### config.mk
export PLATFORM = ihp-sg13g2
export DESIGN_NAME = shift_sequencer
export DESIGN_NICKNAME = d
export VERILOG_FILES = /design/src/rtl/shift_sequencer.sv
export SDC_FILE = /design/constraint.sdc
export NUM_CORES = 1
export LEC_CHECK = 0
export ABC_AREA = 1
export BUFFER_PORTS_ARGS = -buffer_cell sg13g2_buf_2
export CORE_MARGIN = 20
export CORE_UTILIZATION = 52
export DETAILED_ROUTE_END_ITERATION = 10
export PLACE_DENSITY = 0.78
export SYNTH_ARGS = -nofsm -noshare
export SYNTH_HDL_FRONTEND = slang
export SYNTH_SLANG_ARGS = --single-unit
export TNS_END_PERCENT = 20
### constraint.sdc
create_clock -name clock -period 1.1 [get_ports clock]
set_input_delay 0.11 -clock clock [delete_from_list [all_inputs] [get_ports clock]]
set_output_delay 0.11 -clock clock [all_outputs]
set_load 0.03 [all_outputs]
### src/rtl/shift_sequencer.sv
// Multi-cycle 32-bit shifter: SLL or SRA by 0..31 bits, at most two bits per cycle.
// Optional abort input enabled by defining SHIFT_SEQUENCER_ABORT_EN.
module shift_sequencer (
  input  logic        clock,
  input  logic        reset_n,
  input  logic        start,
  input  logic        op,
  input  logic [31:0] data_in,
  input  logic [4:0]  shamt,
`ifdef SHIFT_SEQUENCER_ABORT_EN
  input  logic        abort,
`endif
  output logic        busy,
  output logic        done,
  output logic [31:0] result,
  output logic [1:0]  state_dbg
);

  // Handshake: start is a request sampled only in IDLE or DONE (accepted on that
  // edge, no ready signal); done is a single-cycle completion pulse, busy marks SHIFT.
  typedef enum logic [1:0] {
    IDLE  = 2'd0,
    SHIFT = 2'd1,
    DONE  = 2'd2
  } state_t;

  state_t      state;
  state_t      next_state;
  logic [31:0] work;
  logic [4:0]  rem;
  logic        op_q;
  logic [31:0] work_step;
  logic [4:0]  rem_step;
  logic        accept;
  logic        abort_hit;

  assign accept = start && ((state == IDLE) || (state == DONE));

`ifdef SHIFT_SEQUENCER_ABORT_EN
  assign abort_hit = abort && (state == SHIFT);
`else
  assign abort_hit = 1'b0;
`endif

  // One step of the shift: two bits while at least two remain, else one.
  always_comb begin
    work_step = work;
    rem_step  = rem;
    if (rem >= 5'd2) begin
      rem_step  = rem - 5'd2;
      work_step = op_q ? {{2{work[31]}}, work[31:2]} : {work[29:0], 2'b00};
    end else if (rem == 5'd1) begin
      rem_step  = 5'd0;
      work_step = op_q ? {work[31], work[31:1]} : {work[30:0], 1'b0};
    end
  end

  always_ff @(posedge clock or negedge reset_n) begin
    if (!reset_n) begin
      state <= IDLE;
    end else begin
      state <= next_state;
    end
  end

  always_comb begin
    next_state = state;
    case (state)
      IDLE, DONE: begin
        if (start) begin
          next_state = (shamt == 5'd0) ? DONE : SHIFT;
        end else begin
          next_state = IDLE;
        end
      end
      SHIFT: begin
        if (abort_hit) begin
          next_state = IDLE;
        end else if (rem_step == 5'd0) begin
          next_state = DONE;
        end
      end
      default: next_state = IDLE;
    endcase
  end

  always_comb begin
    busy      = (state == SHIFT);
    done      = (state == DONE);
    state_dbg = state;
  end

  // Operand and result registers; result moves only on completion.
  always_ff @(posedge clock or negedge reset_n) begin
    if (!reset_n) begin
      work   <= 32'd0;
      rem    <= 5'd0;
      op_q   <= 1'b0;
      result <= 32'd0;
    end else if (accept) begin
      work <= data_in;
      rem  <= shamt;
      op_q <= op;
      if (shamt == 5'd0) begin
        result <= data_in;
      end
    end else if ((state == SHIFT) && !abort_hit) begin
      work <= work_step;
      rem  <= rem_step;
      if (rem_step == 5'd0) begin
        result <= work_step;
      end
    end
  end

endmodule

### Yosys cells after proc, flatten, opt, wreduce, memory -nomap -nowiden

Index checks and enable logic that the tools add are counted.

| word-level totals | value |
|---|---|
| output and inout bits | 36 |
| bits in registers | 72 |
| input bits | 41 |

| operators by class | value |
|---|---|
| $add $sub $neg | 1 |
| muxes and demuxes | 18 |
| magnitude comparators | 1 |
| reductions and logical operators | 9 |
| equality and inequality tests | 5 |

Operator list:

| operator | number |
|---|---|
| $mux W32 | 10 |
| $mux W5 | 4 |
| $logic_not A5 Y1 | 2 |
| $mux W2 | 3 |
| $eq A5 B1 Y1 const B | 1 |
| $ge A5 B2 Y1 const B | 1 |
| $sub A5 B2 Y5 const B | 1 |
| $ne A2 B1 Y1 const B | 2 |
| $pmux W2 S2 | 1 |
| $reduce_bool A2 Y1 | 2 |
| $reduce_and A3 Y1 | 1 |
| $eq A2 B1 Y1 const B | 1 |
| $eq A2 B2 Y1 const B | 1 |
| $logic_not A2 Y1 | 1 |
| $reduce_or A2 Y1 | 1 |
| $logic_and A1 B1 Y1 | 1 |
| $logic_or A1 B1 Y1 | 1 |

### Depth between registers and ports, before layout

Gate-level depths: netlist of the first run.

| logic depth | value |
|---|---|
| depth in word-level cells | 7 |
| depth in mapped cells | 11 |

### Least setup slack after synthesis of the first run

OpenSTA, ideal clock, no wires.

| timing | value |
|---|---|
| kind | reg-to-reg |
| from | register state[0], in the netlist state_dbg[0] |
| to | register result[19] |
| cell stages (with the launch flop) | 11 |
| arrival time | 1.178 ns |
| clock period less this slack | 1.296 ns |
| setup time | 0.117 ns |
| path slack | -0.196 ns |
| required time | 0.983 ns |
| cell sequence | dfrbpq_1 -> inv_2 -> nor2_1 -> nor2_1 -> buf_4 -> a21oi_2 -> nand2_2 -> inv_4 -> buf_4 -> nand2_1 -> nand2_1 |

| on the way | value |
|---|---|
| elaborated cells between the ends (all ways) | 10 |
| those cells by class | 3 x eq/ne; 1 x mux; 6 x reduce/logical |

RTL lines:

| what | line | text |
|---|---|---|
| start: declaration | 27 | `state_t state;` |
| start signal: assignment | 62 | `state <= next_state;` |
| $eq A2 B1 Y1 | - |  |
| via busy | 13 | `output logic busy,` |
| $reduce_bool A2 Y1 (no source line) | - |  |
| $reduce_and A3 Y1 (no source line) | - |  |
| end signal: assignment | 105 | `result <= data_in;` |
| end signal: assignment | 111 | `result <= work_step;` |
| end: declaration | 15 | `output logic [31:0] result,` |

The timed path passes the listed nets, and every way through them passes these cells.
A chain may end at the register's enable or synchronous reset.

### Worst setup path after layout of the first run

| timing | value |
|---|---|
| from | register rem[2] |
| to | register result[13] |

| on the way | value |
|---|---|
| cells in the longest elaborated chain, start to end | 6 |
| elaborated cells between the ends (all ways) | 13 |
| those cells by class | 1 x add/sub; 1 x order compare; 1 x eq/ne; 7 x mux; 3 x reduce/logical |

Ends and longest elaborated chain:

| what | line | text |
|---|---|---|
| start: declaration | 30 | `logic [4:0] rem;` |
| start signal: assignment | 102 | `rem <= shamt;` |
| start signal: assignment | 109 | `rem <= rem_step;` |
| parallel branches: the longest is 6 deep, another holds $sub A5 B2 Y5 | - |  |

Several ways; the timed one is not identified. The select of a mux whose other input is x is not followed.

==> flow_summary_export.csv, run 1 <==
group,metric,value,unit
floorplanning,coreArea,14920,um^2
logic_synthesis,yosysUniqueCellTypes,21,
floorplanning,io_pins,77,
floorplanning,die_h,163.7,um
clocking,clk_latency,340,ps
timing,finalHoldViolCount,0,
logic_synthesis,synth_comb_area_leader,"simple AND/OR/NAND/NOR gates",
worst_setup_path,reg2reg_to,"result[13]",
worst_setup_path,worstSetupPathType,"register to register",
flow_run,drv_cap,0,
power,p_per_area,1402,nW/um^2
timing,layout_worst_path_cycle_share,1.114,
logic_synthesis,yosysMostFrequentCell,"nand2_1",
global_route,grt_pass1_vias,4651,
final_layout,syn2layout_area_growth,26.71,%
logic_synthesis,synth_common_cells,"313 x nand2_1, 72 x dfrbpq_1, 66 x nand3_1",
timing,slew_headroom,0.9161,
route,ant_nets,0,
logic_synthesis,synth_fp_nets,647,
floorplanning,rows,32,
final_layout,fin_cells,772,
route,wl_per_cell,24.13,um
route,first_iter_violations,314,
global_route,grt_usage,0.09411,
worst_setup_path,path_cells,"nor2_2, nand3_1, buf_1, nor2_2, buf_8, buf_16, nand3_1, nand2_2, nand2_2, nand2_2",
min_path,hold_path.class,"primary input to asynchronous set/reset pin",
global_route,gr-total-overflow,0,
worst_setup_path,end_kind,"register",
timing,drv_fanout,1,
worst_setup_path,slowest_stage,"dfrbpq_2",
logic_synthesis,ys_seq_elements,72,
worst_setup_path,crit_buf_inv,3,
worst_setup_path,worstPathMaxFanout,8,
floorplanning,die_w,163.7,um
placed_design,place_congestion,0.5025,
worst_setup_path,start_kind,"register",
timing,tightestPinTransition,210.3,ps
logic_synthesis,synth_xor_area_frac,0,
logic_synthesis,synthMuxAreaShare,0,
timing,rsz0062_at_grt,"true",
worst_setup_path,required,1320,ps
route,routed_via_density,6.005,
floorplanning,dieArea,26800,um^2
logic_synthesis,yosys.area_share.simple,0.4138,
logic_synthesis,synth_compound_area_frac,0.06733,
clocking,clk_path_buf_depth,2,
worst_setup_path,crit_family,"simple AND/OR/NAND/NOR gates",
status,violations,"fanout limit, setup timing",
logic_synthesis,synth_warnings,1,
worst_setup_path,crit_top_cell,"nand2_2",
timing,setup_viol,64,
logic_synthesis,synth_area,7960,um^2
worst_setup_path,worstRegToRegCells,10,
final_layout,n_antenna_cell,0,
logic_synthesis,postSynthAreaPerCell,13.13,um^2
worst_setup_path,critical-path-max-stage-delay,190,ps
global_route,grt_pass1_wl,28880,um
clocking,clk_pin_slew,30,ps
placed_design,place.port_buffers,76,
placed_design,dpl_worst_slack,-58.17,ps
status,outcome,"finished with violations",
logic_synthesis,synth_area_leaders,"dfrbpq_1 44%, nand2_1 29%, nand3_1 7.5%",
clocking,tritoncts,"built",
final_layout,nets,807,
power,power.leakage,374.3,nW
clocking,root_buffer,"buf_4",
timing,slew_violations,0,
power,ir_worst_vdd,31370,uV
logic_synthesis,synth_top_area_cell,"dfrbpq_1",
clocking,cts_inserted_buffers,17,
placed_design,placed_cells,735,
route,finalWirelength,18630,um
timing,timing.final.crit_period,1225,ps
timing,skew,9.453,ps
floorplanning,start_util,0.5334,
route,num_vias,4636,
global_route,antenna_found_initial,0,
timing,max_freq,816.1,MHz
logic_synthesis,synthCells,606,
route,drc,0,
clocking,cts_max_level,4,
worst_setup_path,worst-r2r-setup-slack,-130,ps
final_layout,layout-drive-gt1-share,0.2500,
route,dr.pass1.iters,5,
worst_setup_path,regToRegStartpoint,"rem[2]",
logic_synthesis,synth_top_area_frac,0.4432,
logic_synthesis,synth_ff_type,"dfrbpq_1",
clocking,cts.sinks,72,
floorplanning,tap_cells,0,
global_route,grt_max_degree,17,
timing,setup_ws,-125.3,ps
worst_setup_path,arrival,1440,ps
placed_design,place.detailed.hpwl,14140,um
logic_synthesis,synth_seq_area_share,0.4432,
-- power by group --
part / switching [mW] / internal (mW) / total [mW]
clock network: 0.750 / 1.12 / 1.87
registers: 0.486 / 5.13 / 5.61
logic: 3.84 / 2.82 / 6.66
total: 5.08 / 9.06 / 14.1
-- routing by layer --
metal	wire [um]	track usage	vias to the layer above
Metal1	-	-	2333
Metal2	9374	0.2370	2089
Metal3	8041	0.1462	214
Metal4	1210	0.004474	0
Metal5	0	0	-
-- sequential cells by signal, summed over array words and instances, names as in the netlist --
register / count
result: 32
rem: 5
op_q: 1
work: 32
state_dbg: 2
-- cells in the final DEF (no fill, tap or decap) --
cell type      Yosys  layout
nand2b_1          30      30
nand2_1          313     280
a21oi_1            2       2
nor2_1             9       7
nor2b_1            1       1
buf_16             0       5
buf_1             16      46
buf_4              5      10
dfrbpq_2           0       3
inv_1             14      22
nor3_1             1       1
a21oi_2            1       1
buf_2              6      96
inv_4              3       3
a22oi_1           33      33
nor2b_2            1       1
dfrbpq_1          72      69
o21ai_1           16      16
buf_8             10      32
nand2_2            3      36
dlygate4sd3_1      0       6
nand3_1           66      66
nor2_2             2       4
inv_2              2       2
-- worst max path at each step --
stage	from	to	slack, ps	cells after the start
floorplan	state_dbg[0]	result[19]	8	10
global placement	state_dbg[0]	result[3]	-20	9
detailed placement	rem[2]	result[30]	-60	9
CTS	rem[1]	work[23]	-50	10
global route	rem[2]	result[14]	-190	10
finish	rem[2]	result[13]	-130	10
-- layout make-up --
cell class              instances  area, um^2
fillers                       759        4835
multi-input cells             478        3957
flip-flops and latches         72        3533
repair buffers                178        2038
clock buffers                  17       391.9
inverters                      19       123.4
clock inverters                 8       43.55
-- kinds of logic after synthesis --
family	count (synthesis)
flip-flops	72
buffers and inverters	56
AND/OR/NAND/NOR	426
AO/OA/AOI/OAI	52
-- through the flow --
step	hold slack [ps]	cell area [um^2]	power, mW	utilization	setup TNS, ps
final	46.06	10090	14.14	0.6759	-5909
after floorplan	207.0	7965	9.497	-	0
after global placement	281.4	9172	11.43	0.6147	-35.62
after detailed placement	282.2	9172	11.65	0.6147	-1642
after CTS	49.27	9823	13.69	0.6583	-1131
after global routing	32.24	10090	15.00	0.6759	-9482
-- timing repair --
action                     4_1_cts  5_1_grt
hold buffers                     6        0
setup buffers                    2        4
setup endpoints to repair       62       67
hold endpoints to repair         6        0
gates resized for setup         12       48
pin swaps                        1       16
No activity file was read; power rests on OpenSTA's default activity.
==> inputs of run 2 (changes only) <==
Settings changed: ABC_AREA 1 to not set, CORE_UTILIZATION 52 to 53.
==> run 2 against run 1 <==
  * The flow still finishes with violations (fanout limit, setup timing)
  * Non-clock buffer count is 76 higher
  * Flip-flop and latch count unchanged
  * Power rose by 33%
  * Global-route usage is 0.71 points higher
  * Synthesized cell count shrank 3.6%
  * Final area rose by 20%
  * Critical endpoint is now result[2]
==> flow_summary_export.csv, run 2 <==
group,metric,value,unit
status,outcome,"finished with violations",
status,violations,"fanout limit, setup timing",
timing,tightestPinTransition,234.9,ps
global_route,grt_pass1_vias,5251,
flow_run,drv_cap,0,
logic_synthesis,postSynthAreaPerCell,16.08,um^2
final_layout,multi_input_area,4672,um^2
placed_design,place.detailed.hpwl,16410,um
logic_synthesis,ys_seq_elements,72,
route,finalWirelength,23330,um
placed_design,place.port_buffers,76,
power,power.leakage,432.9,nW
timing,setup_viol,30,
min_path,hold_path.class,"primary input to register",
timing,slew_headroom,0.9063,
floorplanning,tap_cells,0,
final_layout,ff_latch_area,3536,um^2
clocking,tritoncts,"built",
logic_synthesis,synth_top_area_cell,"dfrbpq_1",
worst_setup_path,worstPathMaxFanout,7,
route,first_iter_violations,416,
floorplanning,die_h,173.1,um
placed_design,place_congestion,0.5097,
global_route,metal4_usage,0.005091,
timing,timing.final.crit_period,1159,ps
global_route,gr-total-overflow,0,
final_layout,nets,836,
final_layout,layout-drive-gt1-share,0.2509,
placed_design,placed_cells,724,
timing,setup_ws,-59.04,ps
timing,worst_hold_slack,66.47,ps
worst_setup_path,slowest_stage,"nor4_2",
worst_setup_path,path_cells,"nor4_2, buf_2, buf_8, buf_4, o21ai_1, a21o_1, a22oi_1",
logic_synthesis,synth_fp_nets,625,
global_route,gr-usage-metal2,0.2769,
global_route,grt_pass1_wl,35610,um
floorplanning,start_util,0.5516,
global_route,antenna_found_initial,0,
logic_synthesis,synth_seq_area_share,0.3757,
route,drc,0,
floorplanning,rows,34,
final_layout,final_cell_mix,"105 x buf_2, 92 x o21ai_1, 88 x a22oi_1, 67 x dfrbpq_1, 62 x mux2_1",
global_route,grt-busiest-layer,"Metal2",
global_route,grt_max_degree,17,
global_route,grt_usage,0.1012,
final_layout,reg_top3,"result: 32 flops, work: 32 flops, rem: 5 flops",
logic_synthesis,yosysUniqueCellTypes,31,
logic_synthesis,synth_area,9391,um^2
clocking,cts.sinks,72,
timing,skew,8.852,ps
route,dr.pass1.iters,4,
final_layout,layout.cells.most_common,"buf_2",
logic_synthesis,synthCells,584,
timing,finalHoldViolCount,0,
power,finalPower,18.83,mW
worst_setup_path,worstSetupPathType,"register to register",
clocking,clk_latency,340,ps
clocking,cts_inserted_buffers,17,
timing,slew_violations,0,
worst_setup_path,start_kind,"register",
worst_setup_path,required,1310,ps
logic_synthesis,synth_warnings,1,
timing,drv_fanout,1,
power,ir_worst_vdd,21640,uV
timing,layout_worst_path_cycle_share,1.054,
timing,max_freq,862.8,MHz
worst_setup_path,arrival,1370,ps
logic_synthesis,synth_area_leaders,"dfrbpq_1 38%, mux2_1 12%, a22oi_1 10%",
logic_synthesis,synth_common_cells,"92 x o21ai_1, 88 x a22oi_1, 72 x dfrbpq_1",
final_layout,fin_cells,801,
final_layout,n_antenna_cell,0,
floorplanning,io_pins,77,
global_route,grt_use_metal3,0.1400,
route,num_vias,5508,
clocking,cts_max_level,4,
logic_synthesis,synth_ff_type,"dfrbpq_1",
power,p_per_area,1556,nW/um^2
route,wl_per_cell,29.12,um
route,routed_via_density,6.876,
floorplanning,die_w,173.1,um
worst_setup_path,critical-path-max-stage-delay,210,ps
floorplanning,coreArea,17030,um^2
route,ant_nets,0,
final_layout,nFillCells,717,
logic_synthesis,synth_top_area_frac,0.3757,
clocking,clk_pin_slew,40,ps
placed_design,dpl_worst_slack,-49.08,ps
clocking,clk_path_buf_depth,2,
logic_synthesis,yosysMostFrequentCell,"o21ai_1",
timing,rsz0062_at_grt,"true",
final_layout,syn2layout_area_growth,28.84,%
worst_setup_path,end_kind,"register",
clocking,root_buffer,"buf_4",
floorplanning,dieArea,29970,um^2
-- run 2: cell count changes after synthesis, moves of 10 or more --
cell | before | now
nand2_1 | 313 | 9
o21ai_1 | 16 | 92
mux2_1 | 0 | 62
nand3_1 | 66 | 9
a22oi_1 | 33 | 88
a21oi_1 | 2 | 35
a21o_1 | 0 | 28
or2_1 | 0 | 28
inv_1 | 14 | 35
buf_4 | 5 | 17
buf_2 | 6 | 17
buf_1 | 16 | 6
buf_8 | 10 | 20
-- run 2: path summary, 6_finish.rpt --
kind                       startpoint         end  slack [ps]  cells after the start
setup / recovery               rem[3]   result[2]         -60                      7
hold / removal             data_in[0]   result[0]          70                      3
min in group asynchronous     reset_n   result[7]         110                      2
max in group asynchronous     reset_n     work[3]         690                      3
hold reg to reg            result[14]  result[14]         300                      2
setup reg to reg               rem[3]   result[2]         -60                      7
-- run 2: logic make-up (layout without fill, tap and decap cells) --
| logic type | count (synthesis) | in the layout | synth area share |
|---|---|---|---|
| flip-flops | 72 | 72 | 0.3757 |
| AND/OR/NAND/NOR | 104 | 104 | 0.1057 |
| buffers and inverters | 98 | 315 | 0.1287 |
| multiplexers | 62 | 62 | 0.1198 |
| AO/OA/AOI/OAI | 248 | 248 | 0.2700 |
-- run 2: per-layer routing --
layer | part of all wire | wire length [um] | vias up
Metal1 | - | - | 2616
Metal2 | 0.53 | 12420 | 2610
Metal3 | 0.40 | 9333 | 280
Metal4 | 0.067 | 1554 | 2
Metal5 | 0.00086 | 20 | -
-- run 2: timing repair --
item / 4_1_cts / 5_1_grt
hold endpoints to repair: 56 / 1
setup endpoints to repair: 54 / 64
setup buffers: 12 / 7
pin swaps: 10 / 49
resized for setup: 27 / 29
hold buffers: 34 / 1
-- run 2: layout make-up --
| class | instances | share of cell area |
|---|---|---|
| repair buffers | 254 | 0.2690 |
| clock inverters | 8 | 0.003599 |
| flip-flops and latches | 72 | 0.2922 |
| clock buffers | 17 | 0.03239 |
| inverters | 36 | 0.01664 |
| multi-input cells | 414 | 0.3861 |
-- run 2: power breakdown --
part / switching (mW) / total [mW] / internal, mW
logic: 5.15 / 10.6 / 5.43
clock network: 0.782 / 1.90 / 1.12
registers: 0.893 / 6.35 / 5.46
-- run 2: per-stage QoR --
step | TNS, ps | cell area (um^2) | utilization
floorplan | 0 | 9391 | -
global route | -3638 | 12100 | 0.7107
finish | -810.9 | 12100 | 0.7107
CTS | -85.37 | 11840 | 0.6957
detailed placement | -746.0 | 10610 | 0.6230
global placement | -153.1 | 10610 | 0.6230
-- run 2: worst max-delay path, delay by kind of cell (launching register included) --
kind                   cells  cell delay [ps]
buffers and inverters      3              360
AO/OA/AOI/OAI              3              260
AND/OR/NAND/NOR            1              210
flip-flops                 1              200
